This design was run with a modified .lib file in place of the original IHP SG13G2 PDK's. Gate delays, capacitances and power were changed (see the excerpt below), so these are not the results of the original IHP SG13G2. The PDK's .lef, .gds and wire RC files are unchanged.

--- src/rtl/hazard_mdu_ctrl_if.sv ---
// Decode-stage hazard / HI-LO scheduling bundle between the pipeline and hazard_mdu_ctrl.
// The pipeline (master) drives ID/EX/MEM status; the controller (slave) returns stall and MDU status.
interface hazard_mdu_ctrl_if #(
  parameter int CNT_W = 32
);
  logic [31:0]      IR_D;
  logic [4:0]       WA_E;
  logic [1:0]       Tnew_E;
  logic [4:0]       WA_M;
  logic [1:0]       Tnew_M;
  logic             md_start;
  logic             md_is_div;
  logic             stall;
  logic             flush_E;
  logic             md_busy;
  logic             md_done;
  logic [CNT_W-1:0] stall_cnt;

  modport master (
    output IR_D, WA_E, Tnew_E, WA_M, Tnew_M, md_start, md_is_div,
    input  stall, flush_E, md_busy, md_done, stall_cnt
  );

  modport slave (
    input  IR_D, WA_E, Tnew_E, WA_M, Tnew_M, md_start, md_is_div,
    output stall, flush_E, md_busy, md_done, stall_cnt
  );
endinterface

--- src/rtl/hazard_mdu_ctrl.sv ---
// Hazard detection for the 5-stage MIPS decode stage: data/HI-LO stalls, mult/div busy
// sequencing and a saturating stall-cycle counter.
module hazard_mdu_ctrl #(
  parameter int MULT_CYCLES = 5,
  parameter int DIV_CYCLES  = 10,
  parameter int CNT_W       = 32
) (
  input logic              clk,
  input logic              reset,
  hazard_mdu_ctrl_if.slave bus
);

  localparam int MAX_CYC = (DIV_CYCLES > MULT_CYCLES) ? DIV_CYCLES : MULT_CYCLES;
  localparam int BC_W    = $clog2(MAX_CYC + 1);

  localparam logic [BC_W-1:0]  MULT_LOAD = BC_W'(MULT_CYCLES);
  localparam logic [BC_W-1:0]  DIV_LOAD  = BC_W'(DIV_CYCLES);
  localparam logic [BC_W-1:0]  BC_ONE    = BC_W'(1);
  localparam logic [BC_W-1:0]  BC_ZERO   = {BC_W{1'b0}};
  localparam logic [CNT_W-1:0] CNT_MAX   = {CNT_W{1'b1}};
  localparam logic [CNT_W-1:0] CNT_ONE   = CNT_W'(1);
  localparam logic [CNT_W-1:0] CNT_ZERO  = {CNT_W{1'b0}};

  localparam logic [5:0] OP_RTYPE  = 6'b000000;
  localparam logic [5:0] OP_REGIMM = 6'b000001;
  localparam logic [5:0] OP_J      = 6'b000010;
  localparam logic [5:0] OP_JAL    = 6'b000011;
  localparam logic [5:0] OP_BEQ    = 6'b000100;
  localparam logic [5:0] OP_BNE    = 6'b000101;
  localparam logic [5:0] OP_BLEZ   = 6'b000110;
  localparam logic [5:0] OP_BGTZ   = 6'b000111;
  localparam logic [5:0] OP_LUI    = 6'b001111;
  localparam logic [5:0] OP_SB     = 6'b101000;
  localparam logic [5:0] OP_SH     = 6'b101001;
  localparam logic [5:0] OP_SW     = 6'b101011;

  localparam logic [5:0] FN_JR     = 6'b001000;
  localparam logic [5:0] FN_JALR   = 6'b001001;
  localparam logic [5:0] FN_MFHI   = 6'b010000;
  localparam logic [5:0] FN_MTHI   = 6'b010001;
  localparam logic [5:0] FN_MFLO   = 6'b010010;
  localparam logic [5:0] FN_MTLO   = 6'b010011;
  localparam logic [5:0] FN_MULT   = 6'b011000;
  localparam logic [5:0] FN_MULTU  = 6'b011001;
  localparam logic [5:0] FN_DIV    = 6'b011010;
  localparam logic [5:0] FN_DIVU   = 6'b011011;

  typedef enum logic [0:0] {
    ST_IDLE = 1'b0,
    ST_BUSY = 1'b1
  } state_t;

  // A source is hazardous when a younger producer will not have it ready by the time it is used.
  function automatic logic src_hazard(
    input logic [4:0] src,
    input logic [1:0] tuse,
    input logic [4:0] wa_e,
    input logic [1:0] tnew_e,
    input logic [4:0] wa_m,
    input logic [1:0] tnew_m
  );
    return (src != 5'd0) &&
           (((src == wa_e) && (tnew_e > tuse)) || ((src == wa_m) && (tnew_m > tuse)));
  endfunction

  logic [5:0]       op_s;
  logic [5:0]       fun_s;
  logic [4:0]       rs_s;
  logic [4:0]       rt_s;
  logic             rs_rd_s;
  logic [1:0]       rs_tuse_s;
  logic             rt_rd_s;
  logic [1:0]       rt_tuse_s;
  logic             md_class_s;
  logic             data_stall_s;
  logic             md_stall_s;
  logic             stall_s;
  logic             unused_s;

  state_t           state_r;
  state_t           state_nxt_s;
  logic [BC_W-1:0]  bcnt_r;
  logic [BC_W-1:0]  bcnt_nxt_s;
  logic             done_nxt_s;
  logic             md_busy_r;
  logic             md_done_r;
  logic [CNT_W-1:0] stall_cnt_r;

  assign op_s     = bus.IR_D[31:26];
  assign rs_s     = bus.IR_D[25:21];
  assign rt_s     = bus.IR_D[20:16];
  assign fun_s    = bus.IR_D[5:0];
  assign unused_s = ^bus.IR_D[15:6];

  // Operand read/use-time decode of the instruction in ID.
  always_comb begin
    rs_rd_s   = 1'b1;
    rs_tuse_s = 2'd1;
    rt_rd_s   = 1'b0;
    rt_tuse_s = 2'd1;
    case (op_s)
      OP_RTYPE: begin
        rt_rd_s = 1'b1;
        if ((fun_s == FN_JR) || (fun_s == FN_JALR)) begin
          rs_tuse_s = 2'd0;
        end else begin
          rs_tuse_s = 2'd1;
        end
      end
      OP_BEQ, OP_BNE: begin
        rs_tuse_s = 2'd0;
        rt_rd_s   = 1'b1;
        rt_tuse_s = 2'd0;
      end
      OP_BLEZ, OP_BGTZ, OP_REGIMM: begin
        rs_tuse_s = 2'd0;
      end
      OP_SW, OP_SH, OP_SB: begin
        rt_rd_s   = 1'b1;
        rt_tuse_s = 2'd2;
      end
      // Jumps and lui carry immediate bits in the rs field rather than a register number.
      OP_J, OP_JAL, OP_LUI: begin
        rs_rd_s = 1'b0;
      end
      default: begin
        rs_rd_s = 1'b1;
      end
    endcase
  end

  // Instructions that touch HI/LO or start the multi-cycle unit.
  always_comb begin
    md_class_s = 1'b0;
    if (op_s == OP_RTYPE) begin
      case (fun_s)
        FN_MULT, FN_MULTU, FN_DIV, FN_DIVU,
        FN_MFHI, FN_MFLO, FN_MTHI, FN_MTLO: md_class_s = 1'b1;
        default:                            md_class_s = 1'b0;
      endcase
    end else begin
      md_class_s = 1'b0;
    end
  end

  assign data_stall_s =
      (rs_rd_s && src_hazard(rs_s, rs_tuse_s, bus.WA_E, bus.Tnew_E, bus.WA_M, bus.Tnew_M)) ||
      (rt_rd_s && src_hazard(rt_s, rt_tuse_s, bus.WA_E, bus.Tnew_E, bus.WA_M, bus.Tnew_M));
  assign md_stall_s = md_class_s && (md_busy_r || bus.md_start);
  assign stall_s    = data_stall_s || md_stall_s;

  assign bus.stall     = stall_s;
  assign bus.flush_E   = stall_s;
  assign bus.md_busy   = md_busy_r;
  assign bus.md_done   = md_done_r;
  assign bus.stall_cnt = stall_cnt_r;

  // Busy-period sequencer next state; a start while busy is ignored.
  always_comb begin
    state_nxt_s = state_r;
    bcnt_nxt_s  = bcnt_r;
    done_nxt_s  = 1'b0;
    case (state_r)
      ST_IDLE: begin
        if (bus.md_start) begin
          state_nxt_s = ST_BUSY;
          bcnt_nxt_s  = bus.md_is_div ? DIV_LOAD : MULT_LOAD;
        end else begin
          state_nxt_s = ST_IDLE;
          bcnt_nxt_s  = BC_ZERO;
        end
      end
      ST_BUSY: begin
        bcnt_nxt_s = bcnt_r - BC_ONE;
        if (bcnt_r == BC_ONE) begin
          state_nxt_s = ST_IDLE;
          done_nxt_s  = 1'b1;
        end else begin
          state_nxt_s = ST_BUSY;
          done_nxt_s  = 1'b0;
        end
      end
      default: begin
        state_nxt_s = ST_IDLE;
        bcnt_nxt_s  = BC_ZERO;
      end
    endcase
  end

  // Sequencer state and its registered status outputs.
  always_ff @(posedge clk or posedge reset) begin
    if (reset) begin
      state_r   <= ST_IDLE;
      bcnt_r    <= BC_ZERO;
      md_busy_r <= 1'b0;
      md_done_r <= 1'b0;
    end else begin
      state_r   <= state_nxt_s;
      bcnt_r    <= bcnt_nxt_s;
      md_busy_r <= (state_nxt_s == ST_BUSY);
      md_done_r <= done_nxt_s;
    end
  end

  // Saturating count of stalled cycles.
  always_ff @(posedge clk or posedge reset) begin
    if (reset) begin
      stall_cnt_r <= CNT_ZERO;
    end else if (stall_s && (stall_cnt_r != CNT_MAX)) begin
      stall_cnt_r <= stall_cnt_r + CNT_ONE;
    end else begin
      stall_cnt_r <= stall_cnt_r;
    end
  end

endmodule

--- src/flat_wrapper.sv ---
// flat-port wrapper written by rule: the top's interface ports become plain ports
module hazard_mdu_ctrl_flat 
#(
  parameter int MULT_CYCLES = 5,
  parameter int DIV_CYCLES  = 10,
  parameter int CNT_W       = 32
)
  (clk, reset, bus_IR_D, bus_WA_E, bus_Tnew_E, bus_WA_M, bus_Tnew_M, bus_md_start, bus_md_is_div, bus_stall, bus_flush_E, bus_md_busy, bus_md_done, bus_stall_cnt);
  hazard_mdu_ctrl_if #(.CNT_W(CNT_W)) bus_i ();
  input logic clk;
  input logic reset;
  input wire logic [$bits(bus_i.IR_D)-1:0] bus_IR_D;
  input wire logic [$bits(bus_i.WA_E)-1:0] bus_WA_E;
  input wire logic [$bits(bus_i.Tnew_E)-1:0] bus_Tnew_E;
  input wire logic [$bits(bus_i.WA_M)-1:0] bus_WA_M;
  input wire logic [$bits(bus_i.Tnew_M)-1:0] bus_Tnew_M;
  input wire logic [$bits(bus_i.md_start)-1:0] bus_md_start;
  input wire logic [$bits(bus_i.md_is_div)-1:0] bus_md_is_div;
  output wire logic [$bits(bus_i.stall)-1:0] bus_stall;
  output wire logic [$bits(bus_i.flush_E)-1:0] bus_flush_E;
  output wire logic [$bits(bus_i.md_busy)-1:0] bus_md_busy;
  output wire logic [$bits(bus_i.md_done)-1:0] bus_md_done;
  output wire logic [$bits(bus_i.stall_cnt)-1:0] bus_stall_cnt;
  assign bus_i.IR_D = bus_IR_D;
  assign bus_i.WA_E = bus_WA_E;
  assign bus_i.Tnew_E = bus_Tnew_E;
  assign bus_i.WA_M = bus_WA_M;
  assign bus_i.Tnew_M = bus_Tnew_M;
  assign bus_i.md_start = bus_md_start;
  assign bus_i.md_is_div = bus_md_is_div;
  assign bus_stall = bus_i.stall;
  assign bus_flush_E = bus_i.flush_E;
  assign bus_md_busy = bus_i.md_busy;
  assign bus_md_done = bus_i.md_done;
  assign bus_stall_cnt = bus_i.stall_cnt;
  hazard_mdu_ctrl #(.MULT_CYCLES(MULT_CYCLES), .DIV_CYCLES(DIV_CYCLES), .CNT_W(CNT_W)) u_core (.clk(clk), .reset(reset), .bus(bus_i));
endmodule
--- config.mk ---
export PLATFORM = ihp-sg13g2
export DESIGN_NAME = hazard_mdu_ctrl_flat
export DESIGN_NICKNAME = d
export VERILOG_FILES = /design/src/rtl/hazard_mdu_ctrl_if.sv /design/src/rtl/hazard_mdu_ctrl.sv /design/src/flat_wrapper.sv
export SDC_FILE = /design/constraint.sdc
export NUM_CORES = 1
export LEC_CHECK = 0
export BUFFER_PORTS_ARGS = -buffer_cell sg13g2_buf_2
export CORE_MARGIN = 24
export CORE_UTILIZATION = 30
export CTS_CLUSTER_DIAMETER = 60
export CTS_CLUSTER_SIZE = 5
export DETAILED_ROUTE_END_ITERATION = 12
export LIB_FILES = /design/modified/sg13g2_stdcell_typ_1p20V_25C.lib
export PLACE_DENSITY = 0.59
export REMOVE_ABC_BUFFERS = 1
export SETUP_SLACK_MARGIN = 0.5
export SLEW_MARGIN = 20
export SYNTH_ARGS = -nofsm -noshare
export SYNTH_HDL_FRONTEND = slang
export SYNTH_SLANG_ARGS = --single-unit
--- constraint.sdc ---
create_clock -name clk -period 2.4 [get_ports clk]
set_input_delay 0.12 -clock clk [delete_from_list [all_inputs] [get_ports clk]]
set_output_delay 0.12 -clock clk [all_outputs]
set_load 0.1 [all_outputs]
--- ihp-sg13g2_excerpts/config.mk ---
# Some lines of ihp-sg13g2/config.mk
# A value set with ?= is a default, which the design's own settings replace.
export DONT_USE_CELLS += \
sg13g2_lgcp_1 \
sg13g2_sighold \
sg13g2_slgcp_1 \
sg13g2_dfrbp_2
export MIN_ROUTING_LAYER    ?= Metal2
export MAX_ROUTING_LAYER    ?= Metal5
--- ihp-sg13g2_excerpts/tech.lef ---
# Some lines of ihp-sg13g2/lef/sg13g2_tech.lef
LAYER Metal2
  TYPE ROUTING ;
  DIRECTION VERTICAL ;
  PITCH 0.48 ;
  WIDTH 0.20 ;
END Metal2
LAYER Metal3
  TYPE ROUTING ;
  DIRECTION HORIZONTAL ;
  PITCH 0.42 ;
  WIDTH 0.20 ;
END Metal3
LAYER Metal4
  TYPE ROUTING ;
  DIRECTION VERTICAL ;
  PITCH 0.48 ;
  WIDTH 0.20 ;
END Metal4
LAYER Metal5
  TYPE ROUTING ;
  DIRECTION HORIZONTAL ;
  PITCH 0.42 ;
  WIDTH 0.20 ;
END Metal5
# Some lines of ihp-sg13g2/lef/sg13g2_stdcell.lef
SITE CoreSite
  CLASS CORE ;
  SIZE 0.48 BY 3.78 ;
END CoreSite
--- ihp-sg13g2_excerpts/setRC.tcl ---
# Some lines of ihp-sg13g2/setRC.tcl
# Resistance in kohm and capacitance in pF, per um of wire. Final timing uses extracted values instead.
set_layer_rc -layer Metal2 -resistance 2.53519E-03 -capacitance 1.69121E-04
set_layer_rc -layer Metal3 -resistance 1.54329E-03 -capacitance 1.82832E-04
set_layer_rc -layer Metal4 -resistance 6.31424E-04 -capacitance 1.66454E-04
set_layer_rc -layer Metal5 -resistance 6.84051E-04 -capacitance 8.57431E-05
set_wire_rc -signal -resistance 2.07259E-03 -capacitance 1.73072E-04
set_wire_rc -clock -resistance 2.48603E-03 -capacitance 1.44812E-04
--- ihp-sg13g2_excerpts/modified/cells.lib ---
/* modified .lib: these are not the original PDK's values */
/* An excerpt, not the whole library; the values are the modified ones that the flow read. Cells:
   for some kinds of gate, the type with the most total area after synthesis (run 1). Some cells of
   the worst setup path after synthesis (run 1) are included. Some of that path's arcs have their
   delay table, with only the index points near the path's slews and loads. Of an arc's conditions,
   only those that set its delay on the path are kept. Further tables are examples, with their first
   few index points only. Other cells, attributes and tables are omitted. */
/* /design/modified/sg13g2_stdcell_typ_1p20V_25C.lib (modified) */
library (sg13g2_stdcell_typ_1p20V_25C) {
  delay_model : table_lookup;
  capacitive_load_unit (1,pf);
  leakage_power_unit : "1pW";
  time_unit : "1ns";
  voltage_unit : "1V";
  nom_voltage : 1.2;
  power_lut_template (POWER_7x7ds1) {
    variable_1 : input_transition_time;
    variable_2 : total_output_net_capacitance;
  }
  lu_table_template (TIMING_DELAY_7x7ds1) {
    variable_1 : input_net_transition;
    variable_2 : total_output_net_capacitance;
  }
  power_lut_template (passive_POWER_7x1ds1) {
    variable_1 : input_transition_time;
  }
  cell (sg13g2_a21o_1) {
    area : 12.7008;
    cell_leakage_power : 136.135;
    pin (X) {
      direction : "output";
      function : "((A1*A2)+B1)";
      max_capacitance : 0.3;
      timing () {
        related_pin : "A1";
        timing_sense : positive_unate;
        timing_type : combinational;
        cell_rise (TIMING_DELAY_7x7ds1) {
          index_1 ("0.0186, 0.0966, 0.174");
          index_2 ("0.001, 0.0234, 0.039");
          values ( \
            "0.0920763, 0.172664, 0.222839", \
            "0.132973, 0.213703, 0.263854", \
            "0.161956, 0.243967, 0.294156" \
          );
        }
      }
    }
    pin (A1) {
      direction : "input";
      capacitance : 0.00296216;
      rise_capacitance : 0.00295388;
      fall_capacitance : 0.00297046;
    }
    pin (A2) {
      direction : "input";
      capacitance : 0.00306;
      rise_capacitance : 0.00310802;
      fall_capacitance : 0.00301198;
    }
    pin (B1) {
      direction : "input";
      capacitance : 0.00286848;
      rise_capacitance : 0.0029386;
      fall_capacitance : 0.00279837;
    }
  }
  cell (sg13g2_and2_1) {
    area : 9.072;
    cell_leakage_power : 218.8;
    pin (X) {
      direction : "output";
      function : "(A*B)";
      max_capacitance : 0.3;
      timing () {
        related_pin : "A";
        timing_sense : positive_unate;
        timing_type : combinational;
        cell_rise (TIMING_DELAY_7x7ds1) {
          index_1 ("0.0186, 0.0966, 0.174");
          index_2 ("0.001, 0.0234");
          values ( \
            "0.079557, 0.162098", \
            "0.118185, 0.201894", \
            "0.143533, 0.228234" \
          );
        }
      }
    }
    pin (A) {
      direction : "input";
      capacitance : 0.00300022;
      rise_capacitance : 0.00300236;
      fall_capacitance : 0.00299807;
    }
    pin (B) {
      direction : "input";
      capacitance : 0.00299262;
      rise_capacitance : 0.00305561;
      fall_capacitance : 0.00292963;
    }
  }
  cell (sg13g2_buf_1) {
    area : 7.2576;
    cell_leakage_power : 162.166;
    pin (X) {
      direction : "output";
      function : "A";
      max_capacitance : 0.3;
      timing () {
        related_pin : "A";
        timing_sense : positive_unate;
        timing_type : combinational;
        cell_rise (TIMING_DELAY_7x7ds1) {
          index_1 ("0.0186, 0.0966");
          index_2 ("0.001, 0.0234, 0.039");
          values ( \
            "0.0680902, 0.157982, 0.217681", \
            "0.113675, 0.204442, 0.264239" \
          );
        }
      }
    }
    pin (A) {
      direction : "input";
      capacitance : 0.00183335;
      rise_capacitance : 0.00185711;
      fall_capacitance : 0.00180958;
    }
  }
  cell (sg13g2_dfrbpq_1) {
    area : 48.9888;
    cell_leakage_power : 500.306;
    pin (Q) {
      direction : "output";
      function : "IQ";
      max_capacitance : 0.3;
      timing () {
        related_pin : "CLK";
        timing_sense : non_unate;
        timing_type : rising_edge;
        cell_rise (TIMING_DELAY_7x7ds1) {
          index_1 ("0.0186, 0.0966");
          index_2 ("0.108, 0.18");
          values ( \
            "0.670737, 0.963528", \
            "0.726572, 1.01955" \
          );
        }
      }
    }
    pin (CLK) {
      direction : "input";
      capacitance : 0.00299125;
      rise_capacitance : 0.0032069;
      fall_capacitance : 0.00273967;
      internal_power () {
        rise_power (passive_POWER_7x1ds1) {
          index_1 ("0.0186, 0.0966");
          values ( \
            "0.0208785, 0.0201483" \
          );
        }
      }
    }
    pin (D) {
      direction : "input";
      capacitance : 0.00153319;
      rise_capacitance : 0.00152229;
      fall_capacitance : 0.0015441;
    }
    pin (RESET_B) {
      direction : "input";
      capacitance : 0.00549359;
      rise_capacitance : 0.00550432;
      fall_capacitance : 0.00548465;
    }
    ff (IQ,IQN) {
      clear : "RESET_B'";
      clocked_on : "CLK";
      next_state : "D";
    }
  }
  cell (sg13g2_inv_1) {
    area : 5.4432;
    cell_leakage_power : 88.2045;
    pin (Y) {
      direction : "output";
      function : "!(A)";
      max_capacitance : 0.3;
      timing () {
        related_pin : "A";
        timing_sense : negative_unate;
        timing_type : combinational;
        cell_rise (TIMING_DELAY_7x7ds1) {
          index_1 ("0.0186, 0.0966, 0.174");
          index_2 ("0.001, 0.0234");
          values ( \
            "0.0267341, 0.110366", \
            "0.0517834, 0.165593", \
            "0.0642971, 0.209339" \
          );
        }
      }
    }
    pin (A) {
      direction : "input";
      capacitance : 0.0029248;
      rise_capacitance : 0.00297758;
      fall_capacitance : 0.00287202;
    }
  }
  cell (sg13g2_mux2_1) {
    area : 18.144;
    cell_leakage_power : 229.095;
    pin (X) {
      direction : "output";
      function : "(!S*A0)+(S*A1)";
      max_capacitance : 0.3;
      timing () {
        related_pin : "S";
        timing_sense : negative_unate;
        timing_type : combinational;
        when : "(A0 * !A1)";
        cell_rise (TIMING_DELAY_7x7ds1) {
          index_1 ("0.0966, 0.174, 0.3294, 0.6408");
          index_2 ("0.001, 0.0234, 0.039");
          values ( \
            "0.239669, 0.351316, 0.421669", \
            "0.273013, 0.384618, 0.454843", \
            "0.320338, 0.432047, 0.502372", \
            "0.385782, 0.497873, 0.568208" \
          );
        }
      }
    }
    pin (A0) {
      direction : "input";
      capacitance : 0.00344788;
      rise_capacitance : 0.00350053;
      fall_capacitance : 0.00339522;
    }
    pin (A1) {
      direction : "input";
      capacitance : 0.00357692;
      rise_capacitance : 0.00362936;
      fall_capacitance : 0.00352448;
    }
    pin (S) {
      direction : "input";
      capacitance : 0.00626238;
      rise_capacitance : 0.00631977;
      fall_capacitance : 0.006205;
    }
  }
  cell (sg13g2_nand2_1) {
    area : 7.2576;
    cell_leakage_power : 128.368;
    pin (Y) {
      direction : "output";
      function : "!(A*B)";
      max_capacitance : 0.3;
    }
    pin (A) {
      direction : "input";
      capacitance : 0.00285707;
      rise_capacitance : 0.00289836;
      fall_capacitance : 0.00281578;
    }
    pin (B) {
      direction : "input";
      capacitance : 0.00294834;
      rise_capacitance : 0.00306507;
      fall_capacitance : 0.0028316;
    }
  }
  cell (sg13g2_nand4_1) {
    area : 10.8864;
    pin (Y) {
      direction : "output";
      function : "!(A*B*C*D)";
      max_capacitance : 0.3;
      timing () {
        related_pin : "D";
        timing_sense : negative_unate;
        timing_type : combinational;
        cell_fall (TIMING_DELAY_7x7ds1) {
          index_1 ("0.174, 0.3294, 0.6408");
          index_2 ("0.001, 0.0234");
          values ( \
            "0.13156, 0.325973", \
            "0.15859, 0.368176", \
            "0.195139, 0.439272" \
          );
        }
      }
    }
    pin (A) {
      direction : "input";
      capacitance : 0.00284232;
      rise_capacitance : 0.00287345;
      fall_capacitance : 0.00281118;
    }
    pin (B) {
      direction : "input";
      capacitance : 0.00298024;
      rise_capacitance : 0.00307591;
      fall_capacitance : 0.00288455;
    }
    pin (C) {
      direction : "input";
      capacitance : 0.00299878;
      rise_capacitance : 0.00310704;
      fall_capacitance : 0.00289052;
    }
    pin (D) {
      direction : "input";
      capacitance : 0.00296935;
      rise_capacitance : 0.00309006;
      fall_capacitance : 0.00284865;
    }
  }
  cell (sg13g2_nor3_2) {
    area : 16.3296;
    cell_leakage_power : 259.994;
    pin (Y) {
      direction : "output";
      function : "!(A+B+C)";
      max_capacitance : 0.6;
      timing () {
        related_pin : "B";
        timing_sense : negative_unate;
        timing_type : combinational;
        cell_rise (TIMING_DELAY_7x7ds1) {
          index_1 ("0.0966, 0.174, 0.3294");
          index_2 ("0.001, 0.0468, 0.078");
          values ( \
            "0.132081, 0.441762, 0.645694", \
            "0.153631, 0.480519, 0.68484", \
            "0.180289, 0.55452, 0.763841" \
          );
        }
      }
      internal_power () {
        related_pin : "C";
        rise_power (POWER_7x7ds1) {
          index_1 ("0.0186, 0.0966");
          index_2 ("0.001, 0.0468, 0.078");
          values ( \
            "0.0117393, 0.0133115, 0.0132658", \
            "0.0113805, 0.0124009, 0.0124901" \
          );
        }
      }
    }
    pin (A) {
      direction : "input";
      capacitance : 0.00587488;
      rise_capacitance : 0.00580779;
      fall_capacitance : 0.00594198;
    }
    pin (B) {
      direction : "input";
      capacitance : 0.00586684;
      rise_capacitance : 0.00586515;
      fall_capacitance : 0.00586851;
    }
    pin (C) {
      direction : "input";
      capacitance : 0.00568329;
      rise_capacitance : 0.00585801;
      fall_capacitance : 0.00550855;
    }
  }
  cell (sg13g2_o21ai_1) {
    area : 9.072;
    cell_leakage_power : 144.37;
    pin (Y) {
      direction : "output";
      function : "!((A1+A2)*B1)";
      max_capacitance : 0.3;
      timing () {
        related_pin : "A1";
        timing_sense : negative_unate;
        timing_type : combinational;
        cell_rise (TIMING_DELAY_7x7ds1) {
          index_1 ("0.0186, 0.0966");
          index_2 ("0.001, 0.0234");
          values ( \
            "0.0601573, 0.201264", \
            "0.0858135, 0.230429" \
          );
        }
      }
    }
    pin (A1) {
      direction : "input";
      capacitance : 0.00333783;
      rise_capacitance : 0.00342954;
      fall_capacitance : 0.00324613;
    }
    pin (A2) {
      direction : "input";
      capacitance : 0.00330719;
      rise_capacitance : 0.00349226;
      fall_capacitance : 0.00312212;
    }
    pin (B1) {
      direction : "input";
      capacitance : 0.00317753;
      rise_capacitance : 0.00326662;
      fall_capacitance : 0.00308844;
    }
  }
  cell (sg13g2_or2_1) {
    area : 9.072;
    pin (X) {
      direction : "output";
      function : "(A+B)";
      max_capacitance : 0.3;
      timing () {
        related_pin : "A";
        timing_sense : positive_unate;
        timing_type : combinational;
        cell_fall (TIMING_DELAY_7x7ds1) {
          index_1 ("0.0966, 0.174, 0.3294");
          index_2 ("0.001, 0.0234");
          values ( \
            "0.153831, 0.236323", \
            "0.17967, 0.264282", \
            "0.217142, 0.30606" \
          );
        }
      }
    }
    pin (A) {
      direction : "input";
      capacitance : 0.00261688;
      rise_capacitance : 0.00260686;
      fall_capacitance : 0.00262688;
    }
    pin (B) {
      direction : "input";
      capacitance : 0.00243495;
      rise_capacitance : 0.0024899;
      fall_capacitance : 0.00237999;
    }
  }
  cell (sg13g2_or4_1) {
    area : 14.5152;
    cell_leakage_power : 125.35;
    pin (X) {
      direction : "output";
      function : "(A+B+C+D)";
      max_capacitance : 0.3;
    }
    pin (A) {
      direction : "input";
      capacitance : 0.00274312;
      rise_capacitance : 0.00275708;
      fall_capacitance : 0.00272916;
    }
    pin (B) {
      direction : "input";
      capacitance : 0.00264698;
      rise_capacitance : 0.00268419;
      fall_capacitance : 0.00260978;
    }
    pin (C) {
      direction : "input";
      capacitance : 0.00261225;
      rise_capacitance : 0.00266629;
      fall_capacitance : 0.00255823;
    }
    pin (D) {
      direction : "input";
      capacitance : 0.00252523;
      rise_capacitance : 0.00263576;
      fall_capacitance : 0.00241469;
    }
  }
  cell (sg13g2_xor2_1) {
    area : 14.5152;
    cell_leakage_power : 147.854;
    pin (X) {
      direction : "output";
      function : "(A^B)";
      max_capacitance : 0.3;
      timing () {
        related_pin : "A";
        timing_sense : non_unate;
        timing_type : combinational;
        cell_rise (TIMING_DELAY_7x7ds1) {
          index_1 ("0.0186, 0.0966, 0.174");
          index_2 ("0.001, 0.0234");
          values ( \
            "0.0534408, 0.173507", \
            "0.079479, 0.203628", \
            "0.0954135, 0.228983" \
          );
        }
      }
      internal_power () {
        related_pin : "B";
        rise_power (POWER_7x7ds1) {
          index_1 ("0.0186, 0.0966");
          index_2 ("0.001, 0.0234");
          values ( \
            "0.00823792, 0.00775252", \
            "0.00743004, 0.00736568" \
          );
        }
      }
    }
    pin (A) {
      direction : "input";
      capacitance : 0.00689432;
      rise_capacitance : 0.00697638;
      fall_capacitance : 0.00681226;
    }
    pin (B) {
      direction : "input";
      capacitance : 0.00616273;
      rise_capacitance : 0.00626012;
      fall_capacitance : 0.00606534;
    }
  }
}
(results with the modified .lib)
# Yosys cells after proc, flatten, opt, wreduce, memory -nomap -nowiden
# Memories as Yosys holds them, arrays and structs flattened.
# Index checks and enable logic that the tools add are counted.
# totals
reg_bits,38
output_inout_bits,36
inputBits,50
rom_bits,32
elab_cells,70
mem_count,1
# memory_table
name,words,word_bits,rd,rd_clocked_by_memory_dff,wr,line_no,text
(no name shown),32,1,1,0,0,hazard_mdu_ctrl.sv:136,case (fun_s)
# op_classes
muxes,15
magnitude_cmp,4
n_bitwise,1
n_eq_ne,19
add_sub_neg,2
n_reduce_logical,24
# ops
operator,n
$add 32x1->32 const B,1
$ne 32x32->1 const B,1
$eq 6x3->1 const B,4
$eq 5x5->1,4
$eq 6x4->1 const B,3
$eq 6x6->1 const B,3
$eq 6x2->1 const B,2
$logic_and 1x1->1,10
$reduce_bool 5->1,2
$mux 1,9
$gt 2x2->1,4
$mux 4,2
$pmux 2 s2,2
$pmux 4 s2,1
$eq 6x1->1 const B,1
$logic_not 6->1,1
$logic_or 1x1->1,6
$reduce_or 3->1,2
$reduce_or 6->1,1
$reduce_or 5->1,1
$eq 4x1->1 const B,1
$sub 4x1->4 const B,1
$pmux 1 s2,1
$reduce_or 2->1,1
$not 1->1,1

# Logic depth before layout (Yosys ltp)
# Gate-level depths: netlist (run 1).
# logic_depth
word_depth,12
depth_mapped,10
mapped_depth_nobuf,9

# Least setup slack after synthesis (run 1)
# OpenSTA, ideal clock, no wires.
# synth_path
path_kind,register to register
start,"register u_core.stall_cnt_r[10], in the netlist u_core.bus.stall_cnt[10]"
end,"register u_core.stall_cnt_r[29], in the netlist u_core.bus.stall_cnt[29]"
path_stages_with_launch,9
setup_time_ps,203
arrival_ps,2354
path_buffers,0
required_ps,2197
slack_ps,-157
synth_period_minus_slack_ps,2557
cell_sequence,dfrbpq_1 -> nand4_1 -> or2_1 -> or2_1 -> nor3_2 -> nand2b_2 -> nor2_1 -> nand4_1 -> mux2_1
# synth_between
elab_chain_len,2
word_cells_on_any_way,3
classes_between,add/sub: 1; eq/ne: 1; reduce/logical: 1
# synth_rtl
item,line_no,text
"start, declared",hazard_mdu_ctrl.sv:87,logic [CNT_W-1:0] stall_cnt_r;
"start signal, assigned",hazard_mdu_ctrl.sv:210,stall_cnt_r <= stall_cnt_r + CNT_ONE;
"start signal, assigned",hazard_mdu_ctrl.sv:212,stall_cnt_r <= stall_cnt_r;
branches (longest 2 deep; another with $add 32x1->32),-,
# Parallel ways; which one is timed is not known.
# A chain may end at the register's enable or synchronous reset.

# Final worst setup path (run 1)
# layout_path
start,"register u_core.stall_cnt_r[11], in the netlist u_core.bus.stall_cnt[11]"
end,"register u_core.stall_cnt_r[30], in the netlist u_core.bus.stall_cnt[30]"
# The elaborated chain is that of the path after synthesis.

# The excerpt's cells in the synthesized netlist (run 1)
# synth_cells_by_type
cell,n,area_um2
dfrbpq_1,38,1861.6
xor2_1,26,377.4
nor3_2,16,261.3
inv_1,20,108.9
nand2_1,15,108.9
o21ai_1,11,99.8
nand4_1,9,98.0
a21o_1,5,63.5
or4_1,4,58.1
mux2_1,3,54.4
or2_1,5,45.4
buf_1,4,29.0
and2_1,3,27.2
other types (19),87,1012.2
all cells,246,4205.6

# Worst setup path after synthesis (run 1), arc by arc
# OpenSTA, ideal clock, no wires.
# synth_launch
path_kind,register to register
launch_clk_at_ns,0.0000
# synth_path_arcs
cell,arc,edge_in_out,input_slew_ns,load_pF,cell_delay_ns
dfrbpq_1,CLK->Q,rise->rise,0.0000,0.1131,0.6782
nand4_1,B->Y,rise->fall,0.6804,0.0113,0.3264
or2_1,A->X,fall->fall,0.2622,0.0083,0.2294
or2_1,B->X,fall->fall,0.0606,0.0234,0.2124
nor3_2,B->Y,fall->rise,0.1113,0.0087,0.1888
nand2b_2,B->Y,rise->fall,0.1549,0.0138,0.1004
nor2_1,B->Y,fall->rise,0.0779,0.0093,0.1559
nand4_1,D->Y,rise->fall,0.1786,0.0062,0.1776
mux2_1,S->X,fall->rise,0.2057,0.0015,0.2853
# synth_path_end
arrival_ns,2.3544
required_ns,2.1972
slack_ns,-0.1572

(results with the modified .lib)
==> results of run 1 <==
[cells in the final DEF (no fill, tap or decap), types with 7 or more instances in the layout]
cell type and n:
sg13g2_buf_1 51, sg13g2_buf_2 77, sg13g2_buf_4 11, sg13g2_dfrbpq_1 29
sg13g2_dfrbpq_2 9, sg13g2_inv_1 20, sg13g2_nand2_1 14, sg13g2_nand3_1 7
sg13g2_nand4_1 9, sg13g2_nor2_2 9, sg13g2_nor3_1 10, sg13g2_nor3_2 16
sg13g2_nor4_2 9, sg13g2_o21ai_1 11, sg13g2_xnor2_1 21, sg13g2_xor2_1 26
[worst max-delay path by stage]
stage                                   startpoint  slack (ns)                  endpoint
after floorplan            u_core.bus.stall_cnt[0]       -0.48  u_core.bus.stall_cnt[21]
after global placement     u_core.bus.stall_cnt[3]        0.09   u_core.bus.stall_cnt[8]
after detailed placement   u_core.bus.stall_cnt[3]        0.07   u_core.bus.stall_cnt[8]
after CTS                  u_core.bus.stall_cnt[1]        0.35  u_core.bus.stall_cnt[26]
after global routing      u_core.bus.stall_cnt[11]        0.17  u_core.bus.stall_cnt[30]
final                     u_core.bus.stall_cnt[11]        0.34  u_core.bus.stall_cnt[30]
[report_power, final]
group | internal (W) | switching, W
Clock | 0.000234 | 0.000138
Combinational | 0.000196 | 0.000294
Sequential | 0.00177 | 0.0000302
[kinds of logic after synthesis]
group / synth area share
AOI/OAI and AO/OA: 0.0582
xor gates and xnor gates: 0.162
buffers and inverters: 0.0436
DFF: 0.443
muxes: 0.0129
and+or+nand+nor: 0.280
[layer usage]
layer   vias to the layer above  GRT usage
Metal4                        2          0
Metal2                      912      0.126
Metal1                     1165          -
Metal5                        -          0
Metal3                       19     0.0716
[sequential cells by signal, summed over array words and instances, names as in the netlist]
name and flops:
u_core.bus.stall_cnt 32, u_core.bcnt_r 4, u_core.bus.md_done 1, u_core.state_r 1
[area by class of cell]
cell class | count | area (sq um) | share of cell area
clock buffer | 11 | 160 | 0.0275
inverter | 21 | 116 | 0.0200
multi-input combinational | 181 | 2240 | 0.386
sequential | 38 | 1880 | 0.324
timing repair buffer | 138 | 1410 | 0.242
[per-stage QoR]
| stage | setup TNS [ns] | cells |
|---|---|---|
| final | 0 | 389 |
| after global routing | 0 | 389 |
| after CTS | 0 | 377 |
| after detailed placement | 0 | 339 |
| after global placement | 0 | 339 |
| after floorplan | -11.48 | 240 |
[what timing repair did]
item                                   CTS  global route
setup buffers                           26            12
gates cloned                             0             0
pin swaps                               28            22
resized for setup                       39            10
hold buffers                             1             0
endpoints found under the hold margin    2             0
setup endpoints to repair               33            34
[critical path, cell delays in order (launching register included)]
cell             delay, ns
sg13g2_dfrbpq_2       0.29
sg13g2_nand4_1        0.14
sg13g2_buf_2          0.15
sg13g2_or2_1          0.15
sg13g2_or2_2          0.18
sg13g2_nor3_2         0.18
sg13g2_nand2b_2       0.09
sg13g2_buf_2          0.13
sg13g2_nor4_2         0.20
sg13g2_mux2_1         0.35
==> flow_summary.yaml, run 1 <==
power:
  power.ir.vdd_worst_uv: 6500
  power.total_w: 0.00266
  power_per_cell_area_mw_per_mm2: 458
  p_leak_nw: 667
sta:
  final_max_slew_viol_count: 0
  grt_setup_unrepaired: "true"
  timing.clock.skew_ns: 0.00454
  tightest_slew_ns: 0.314
  final-hold-violation-count: 0
  finalHoldWorstSlack_ns: 0.0573
  min_period_over_period: 0.857
  worst_slew_margin_rel: 0.875
  drv_fanout: 0
  final.min_clock_period_ns: 2.06
  setup_viol: 0
  max_clock_freq_mhz: 486
  setup_ws_ns: 0.343
global_route:
  wire_length_of_the_first_global_routing_pass_um: 15200
  globalRoute.totalOverflow: 0
  grt_antenna_before_repair: 0
  groute.usage.overall: 0.0479
  first_global_vias: 2313
  pin_count_of_the_biggest_net_entering_global_routing: 9
detailed_routing:
  route.detailed.vias_per_inst: 5.39
  metal4WireLength_um: 76
  detailedRoute.firstIterationViolations: 86
  route.antenna.remaining_nets: 0
  wirelength_metal2_um: 5660
  route.top_layer_used: "Metal5"
  metal3_length_um: 3910
  dr.pass1.iters: 5
  via_total_after_detailed_routing: 2098
  drc_errors: 0
  totalWireLength_um: 9670
  routed_wire_length_per_instance_um: 24.8
placed_design:
  pre_cts_ws_ns: 0.0699
  place.gp.congestion: 0.523
  total_placed_instance_area_sq_mm: 0.00500
  post-dp-hpwl_um: 7740
  placement.io_buffers: 74
cells_and_area:
  num-fill-cells: 849
  antenna-diode-count: 0
  flow.area_growth_from_synthesis_pct: 38.0
  finalCoreUtilization: 0.433
  drive_above_1_share: 0.378
  post-route-cell-area_sq_mm: 0.00580
  final_nets: 439
floorplan:
  dieWidth_um: 166
  num_tap_cells: 0
  floorplan.rows: 30
  initial_utilization: 0.314
  dieArea_sq_mm: 0.0277
  top_level_ports: 86
  core_region_area_sq_mm: 0.0134
  die_height_um: 166
clock_tree:
  cts.clk_slew.worst_paths_ns: 0.06
  clock-root-buffer: "sg13g2_buf_4"
  number_of_h_tree_levels: 3
  clock_latency_ns: 0.31
  tritoncts.num_buffers: 9
  tritoncts: "done"
  tritoncts_num_sinks: 38
  buffers_from_clock_root_to_sink_at_most: 2
logic_synthesis:
  seq_area_frac_synth: 0.443
  yosys_warnings: 1
  synth.cell_area_sq_mm: 0.00421
  synth.avg_cell_area_sq_um: 17.1
  synthMostInstantiatedCell: "sg13g2_dfrbpq_1"
  synth.cells.most_frequent: "38 x sg13g2_dfrbpq_1, 26 x sg13g2_xor2_1, 21 x sg13g2_xnor2_1"
  synthFlopType: "sg13g2_dfrbpq_1"
  postSynthCellCount: 246
  synth_largest_type_area_fraction: 0.443
  yosys_register_bits: 38
  yosys.area.top_type: "sg13g2_dfrbpq_1"
  ys_types: 32
  synth_top_cells_by_area: "sg13g2_dfrbpq_1 44%, sg13g2_xor2_1 9.0%, sg13g2_xnor2_1 7.2%"
critical_path:
  cp-start-kind: "flop"
  rr_worst_depth: 9
  timing.rr.end: "u_core.bus.stall_cnt[30]"
  regToRegSetupSlack_ns: 0.34
  timing_worst_setup_path_type: "flop to flop"
  worst_ep_required_time_ns: 2.54
  timing.rr.start: "u_core.bus.stall_cnt[11]"
  timing.critical_path.arrival_ns: 2.19
  worst-path-max-fanout: 3
  timing.critical_path.to_type: "flop"
hold_path:
  min_delay_worst_endpoint: "u_core.bcnt_r[3]"
  hold_path_startpoint: "bus_md_start"
  timing.hold.worst_path_depth: 3
  worstHoldPathType: "primary input to flop"
flow_run:
  maxCapViolations: 0
status:
  run_status: "finished clean"
Note: power is estimated with default switching activity, not from simulation.
==> run 2: changes to the inputs <==
--- a/config.mk
+++ b/config.mk
@@ -7,12 +7,12 @@
 export LEC_CHECK = 0
 export BUFFER_PORTS_ARGS = -buffer_cell sg13g2_buf_2
 export CORE_MARGIN = 24
-export CORE_UTILIZATION = 30
+export CORE_UTILIZATION = 50
 export CTS_CLUSTER_DIAMETER = 60
 export CTS_CLUSTER_SIZE = 5
 export DETAILED_ROUTE_END_ITERATION = 12
 export LIB_FILES = /design/modified/sg13g2_stdcell_typ_1p20V_25C.lib
-export PLACE_DENSITY = 0.59
+export PLACE_DENSITY = 0.87
 export REMOVE_ABC_BUFFERS = 1
 export SETUP_SLACK_MARGIN = 0.5
 export SLEW_MARGIN = 20
==> constraint.sdc (replaced) <==
create_clock -name clk -period 2.4 [get_ports clk]
set_input_delay 0.24 -clock clk [delete_from_list [all_inputs] [get_ports clk]]
set_output_delay 0.24 -clock clk [all_outputs]
set_load 0.1 [all_outputs]
(results with the modified .lib)
==> flow_summary.yaml, run 2 (synthesis results as in run 1) <==
power:
  power.combinational.fraction: 0.178
  power.total_w: 0.00265
  switching_share: 0.174
  power_per_cell_area_mw_per_mm2: 476
  power_frac_seq: 0.681
  power_switching_w: 0.000462
  power_report.internal_total_w: 0.00219
  clock_power_share: 0.140
  p_leak_nw: 247
  power.ir.vdd_worst_uv: 3290
sta:
  max_clock_freq_mhz: 463
  final.min_clock_period_ns: 2.16
  timing.clock.skew_ns: 0.00482
  setup_total_negative_slack_ns: 0
  setup_viol: 0
  final-hold-violation-count: 0
  grt_setup_unrepaired: "true"
  drv_fanout: 0
  finalHoldWorstSlack_ns: 0.112
  min_period_over_period: 0.899
  final_max_slew_viol_count: 0
  worst_slew_margin_rel: 0.863
  tightest_slew_ns: 0.344
detailed_routing:
  routed_wire_length_per_instance_um: 26.1
  route.antenna.remaining_nets: 0
  totalWireLength_um: 9650
  detailedRoute.firstIterationViolations: 144
  route.detailed.vias_per_inst: 5.70
  drc_errors: 0
  wirelength_metal2_um: 5380
  dr.pass1.iters: 4
  metal4WireLength_um: 163
  via_total_after_detailed_routing: 2108
  metal3_length_um: 4100
global_route:
  globalRoute.totalOverflow: 0
  grt_use_metal2: 0.165
  grt_antenna_before_repair: 0
  first_global_vias: 2168
  grt_max_usage_layer: "Metal2"
  groute.usage.overall: 0.0650
  use_metal3: 0.102
  wire_length_of_the_first_global_routing_pass_um: 14200
  grt_use_metal4: 0
  pin_count_of_the_biggest_net_entering_global_routing: 9
floorplan:
  num_tap_cells: 0
  die_height_um: 140
  dieWidth_um: 140
  core_region_area_sq_mm: 0.00797
  floorplan.rows: 23
  dieArea_sq_mm: 0.0195
  initial_utilization: 0.528
  top_level_ports: 86
cells_and_area:
  largest_register_ffs: 32
  drive_above_1_share: 0.376
  final_nets: 420
  final_cell_mix: "72 x sg13g2_buf_2, 39 x sg13g2_buf_1, 26 x sg13g2_xor2_1, 26 x sg13g2_dfrbpq_1, 21 x sg13g2_xnor2_1"
  finalCoreUtilization: 0.698
  post-route-cell-area_sq_mm: 0.00556
  antenna-diode-count: 0
  flow.area_growth_from_synthesis_pct: 32.3
  most_frequent_standard_cell_in_the_layout_excluding_fill_and_tap_cells: "sg13g2_buf_2"
clock_tree:
  buffers_from_clock_root_to_sink_at_most: 2
  cts.clk_slew.worst_paths_ns: 0.06
  tritoncts.num_buffers: 9
  tritoncts: "done"
  clock-root-buffer: "sg13g2_buf_4"
  tritoncts_num_sinks: 38
  clock_latency_ns: 0.31
  number_of_h_tree_levels: 3
critical_path:
  worst_path_largest_cell_delay_ns: 0.30
  cell_chain_of_the_critical_path: "nand4_1 > buf_1 > or4_1 > or4_1 > and4_1 > nor2_2 > buf_8 > nor3_2 > xor2_1"
  regToRegSetupSlack_ns: 0.24
  timing.critical_path.mode_cell: "sg13g2_or4_1"
  cp_num_buf_inv: 2
  timing.rr.start: "u_core.bus.stall_cnt[10]"
  timing_startpoint_of_the_critical_path: "u_core.bus.stall_cnt[10]"
  worst_ep_required_time_ns: 2.54
  timing_worst_setup_path_type: "flop to flop"
  timing.critical_path.arrival_ns: 2.29
  critPathSlowestCell: "sg13g2_dfrbpq_1"
  worst-path-max-fanout: 8
  timing.critical_path.to_type: "flop"
  critPathTopFamily: "simple AND/OR/NAND/NOR gates"
  cp-start-kind: "flop"
placed_design:
  total_placed_instance_area_sq_mm: 0.00493
  placement.io_buffers: 74
  post-dp-hpwl_um: 7430
  place.gp.congestion: 0.575
flow_run:
  maxCapViolations: 0
hold_path:
  hold_path_startpoint: "bus_md_is_div"
  worstHoldPathType: "primary input to flop"
status:
  run_status: "finished clean"
run 2: changes by cell type in the layout (fill, tap and decap cells not counted), sizes merged:
cell and change:
buf -18, dlygate4sd3 -1
run 2: layout make-up:
| cell class | count | area [sq um] |
|---|---|---|
| clock buffers | 11 | 160 |
| fillers | 367 | 2410 |
| inverters | 21 | 116 |
| multi-input cells | 181 | 2220 |
| flip-flops and latches | 38 | 1880 |
| repair buffers | 119 | 1190 |
run 2: worst paths after layout:
| path | endpoint | cells after the start |
|---|---|---|
| max | u_core.bus.stall_cnt[14] | 9 |
| min | u_core.bcnt_r[0] | 2 |
| max reg2reg | u_core.bus.stall_cnt[14] | 9 |
| min reg2reg | u_core.bus.stall_cnt[6] | 1 |
| max in group asynchronous | u_core.bus.stall_cnt[29] | 4 |
| min in group asynchronous | u_core.bus.stall_cnt[4] | 2 |
run 2: power by group through the flow:
stage                     registers [W]  logic (W)  clock network (W)
final                           0.00180   0.000472           0.000372
after global routing            0.00181   0.000502           0.000402
after CTS                       0.00180   0.000454           0.000377
after detailed placement        0.00183   0.000442                  0
after global placement          0.00182   0.000434                  0
after floorplan                 0.00197   0.000160                  0
run 2: worst reg2reg max path: cells and delay by family (launching register included):
family / cells / stage delay [ns]
simple gates: 6 / 1.18
flops: 1 / 0.30
buf+inv: 2 / 0.38
xor+xnor: 1 / 0.12
run 2: what timing repair did:
action                     4_1_cts  5_1_grt
setup buffers                   15       14
pin swaps                       22       29
resized for setup               29       12
hold buffers                     0        0
cloned                           0        0
setup endpoints to repair       33       33
run 2: routing by layer:
metal	up-vias	part of all wire
Metal1	1125	-
Metal5	-	0
Metal2	950	0.56
Metal3	33	0.42
Metal4	0	0.017
run 2: through the flow:
| stage | setup slack (ns) | instances |
|---|---|---|
| global route | 0.0881 | 370 |
| floorplan | -0.481 | 240 |
| global placement | 0.189 | 330 |
| finish | 0.242 | 370 |
| CTS | 0.354 | 356 |
| detailed placement | 0.120 | 330 |
==> run 3: changes to the inputs <==
--- a/config.mk
+++ b/config.mk
@@ -5,6 +5,7 @@
 export SDC_FILE = /design/constraint.sdc
 export NUM_CORES = 1
 export LEC_CHECK = 0
+export ABC_AREA = 1
 export BUFFER_PORTS_ARGS = -buffer_cell sg13g2_buf_2
 export CORE_MARGIN = 24
 export CORE_UTILIZATION = 50
@@ -12,7 +13,7 @@
 export CTS_CLUSTER_SIZE = 5
 export DETAILED_ROUTE_END_ITERATION = 12
 export LIB_FILES = /design/modified/sg13g2_stdcell_typ_1p20V_25C.lib
-export PLACE_DENSITY = 0.87
+export PLACE_DENSITY = 0.86
 export REMOVE_ABC_BUFFERS = 1
 export SETUP_SLACK_MARGIN = 0.5
 export SLEW_MARGIN = 20
(results with the modified .lib)
==> flow_summary.yaml, run 3 <==
status:
  run_status: "complete, but fails checks"
  violations: "setup timing"
critical_path:
  timing_worst_setup_path_type: "flop to flop"
  timing.critical_path.arrival_ns: 3.16
  cell_chain_of_the_critical_path: "nand3_1 > inv_2 > nand4_1 > inv_1 > nand4_1 > buf_1 > buf_1 > buf_1 > buf_1 > buf_1 > buf_1 > buf_1 > buf_1 > buf_1 > buf_1 > buf_1 > buf_1 > buf_1 > buf_2 > buf_1 > buf_1 > buf_2 > xor2_1 > o21ai_1"
  critPathTopFamily: "buffers and inverters"
  timing.critical_path.to_type: "flop"
  timing.critical_path.mode_cell: "sg13g2_buf_1"
  worst-path-stages: 24
  worst-path-max-fanout: 2
  timing_startpoint_of_the_critical_path: "u_core.bus.stall_cnt[1]"
  cp_num_buf_inv: 19
  rr_worst_depth: 24
  worst_ep_required_time_ns: 2.53
  critPathSlowestCell: "sg13g2_dfrbpq_2"
  worst_path_largest_cell_delay_ns: 0.31
  cp-start-kind: "flop"
  timing.rr.start: "u_core.bus.stall_cnt[1]"
hold_path:
  worstHoldPathType: "primary input to flop"
  timing.hold.worst_path_depth: 3
  hold_path_startpoint: "bus_md_is_div"
sta:
  max_clock_freq_mhz: 331
  grt_setup_unrepaired: "true"
  setup_ws_ns: -0.625
  final.min_clock_period_ns: 3.02
  setup_viol: 32
  drv_fanout: 0
  final_max_slew_viol_count: 0
  worst_slew_margin_rel: 0.868
  finalHoldWorstSlack_ns: 0.159
  timing.clock.skew_ns: 0.0113
  tightest_slew_ns: 0.332
  final-hold-violation-count: 0
  min_period_over_period: 1.26
logic_synthesis:
  yosys.area.top_type: "sg13g2_dfrbpq_1"
  ys_types: 26
  yosys_warnings: 1
  seq_area_frac_synth: 0.426
  synthFlopType: "sg13g2_dfrbpq_1"
  synth.cell_area_sq_mm: 0.00437
  synth.cells.most_frequent: "52 x sg13g2_nand2_1, 48 x sg13g2_o21ai_1, 39 x sg13g2_inv_1"
  synth_largest_type_area_fraction: 0.426
  synth_top_cells_by_area: "sg13g2_dfrbpq_1 43%, sg13g2_xnor2_1 10%, sg13g2_o21ai_1 10%"
  synthMostInstantiatedCell: "sg13g2_nand2_1"
  yosys_register_bits: 38
  synth.avg_cell_area_sq_um: 14.8
  postSynthCellCount: 295
power:
  p_leak_nw: 235
  power.ir.vdd_worst_uv: 4390
  power.total_w: 0.00267
  power_per_cell_area_mw_per_mm2: 404
floorplan:
  dieArea_sq_mm: 0.0200
  top_level_ports: 86
  core_region_area_sq_mm: 0.00845
  initial_utilization: 0.518
  die_height_um: 142
  num_tap_cells: 0
  floorplan.rows: 24
  dieWidth_um: 142
cells_and_area:
  most_frequent_standard_cell_in_the_layout_excluding_fill_and_tap_cells: "sg13g2_buf_2"
  final_cell_mix: "78 x sg13g2_buf_2, 76 x sg13g2_buf_1, 48 x sg13g2_o21ai_1"
  num-fill-cells: 333
  flow.area_growth_from_synthesis_pct: 50.7
  drive_above_1_share: 0.328
  post-route-cell-area_sq_mm: 0.00659
  final_nets: 526
  antenna-diode-count: 0
  largest_register_ffs: 32
global_route:
  wire_length_of_the_first_global_routing_pass_um: 17200
  grt_antenna_before_repair: 0
  first_global_vias: 2548
  globalRoute.totalOverflow: 0
  pin_count_of_the_biggest_net_entering_global_routing: 9
  groute.usage.overall: 0.0777
detailed_routing:
  totalWireLength_um: 13000
  routed_wire_length_per_instance_um: 27.4
  route.detailed.vias_per_inst: 5.95
  route.antenna.remaining_nets: 0
  dr.pass1.iters: 4
  detailedRoute.firstIterationViolations: 319
  via_total_after_detailed_routing: 2830
  drc_errors: 0
placed_design:
  placement.io_buffers: 74
  total_placed_instance_area_sq_mm: 0.00515
  post-dp-hpwl_um: 7870
  place.gp.congestion: 0.513
clock_tree:
  buffers_from_clock_root_to_sink_at_most: 2
  tritoncts_num_sinks: 38
  tritoncts: "done"
  clock_latency_ns: 0.32
  number_of_h_tree_levels: 3
  clock-root-buffer: "sg13g2_buf_4"
  cts.clk_slew.worst_paths_ns: 0.06
  tritoncts.num_buffers: 9
flow_run:
  maxCapViolations: 0
run 3: cell types whose count changed after synthesis, moves of 10 or more:
| cell | previous run | this run |
|---|---|---|
| sg13g2_o21ai_1 | 11 | 48 |
| sg13g2_nand2_1 | 15 | 52 |
| sg13g2_xor2_1 | 26 | 13 |
| sg13g2_nor3_2 | 16 | 0 |
| sg13g2_nand3_1 | 7 | 17 |
| sg13g2_inv_1 | 20 | 39 |
run 3: kinds of logic (layout without fill, tap and decap cells):
| group | after synthesis | after routing | share of synthesized area |
|---|---|---|---|
| DFF | 38 | 38 | 0.426 |
| and+or+nand+nor | 113 | 113 | 0.224 |
| xor gates and xnor gates | 43 | 43 | 0.143 |
| buffers and inverters | 47 | 228 | 0.0942 |
| AOI/OAI and AO/OA | 54 | 54 | 0.113 |
run 3: worst paths after layout:
path                            slack, ns                  endpoint
worst max-delay path                -0.62   u_core.bus.stall_cnt[9]
worst min-delay path                 0.16          u_core.bcnt_r[3]
worst max register to register      -0.62   u_core.bus.stall_cnt[9]
worst min register to register       0.44  u_core.bus.stall_cnt[13]
max in group asynchronous            1.16   u_core.bus.stall_cnt[0]
min in group asynchronous            0.51   u_core.bus.stall_cnt[7]
run 3: per-stage QoR:
stage	setup WS [ns]	std cells	TNS, ns	utilization
5_1_grt	-0.781	476	-19.73	0.780
3_3_place_gp	-0.231	401	-6.30	0.610
2_1_floorplan	-1.82	288	-58.00	-
6_report	-0.625	476	-13.80	0.780
4_1_cts	-0.241	461	-5.96	0.704
3_5_place_dp	-0.406	401	-11.10	0.610
run 3: routing by layer:
metal   wire length, um  global-route usage  vias up
Metal1                -                   -     1363
Metal4              847             0.00633        2
Metal2             7970               0.230     1344
Metal3             4210              0.0923      121
Metal5                7                   0        -
run 3: layout make-up:
type / count / area (sq um) / share of cell area
repair buffers: 177 / 2110 / 0.319
multi-input cells: 210 / 2210 / 0.336
inverters: 40 / 249 / 0.0377
flip-flops and latches: 38 / 1870 / 0.283
clock buffers: 11 / 160 / 0.0242
run 3: report_power, final:
group	total, W	switching [W]	internal, W
combinational	0.000479	0.000263	0.000216
clock	0.000384	0.000149	0.000235
sequential	0.00180	0.0000283	0.00178
total	0.00267	0.000440	0.00223
run 3: worst min-delay path: stages:
cell	delay, ns
sg13g2_buf_2	0.08
sg13g2_nand3_1	0.06
sg13g2_nand2_1	0.05
run 3: what timing repair did:
action / 4_1_cts / 5_1_grt
hold buffers: 0 / 0
gates resized for setup: 32 / 63
setup buffers: 49 / 15
setup endpoints to repair: 34 / 34
pin swaps: 4 / 13
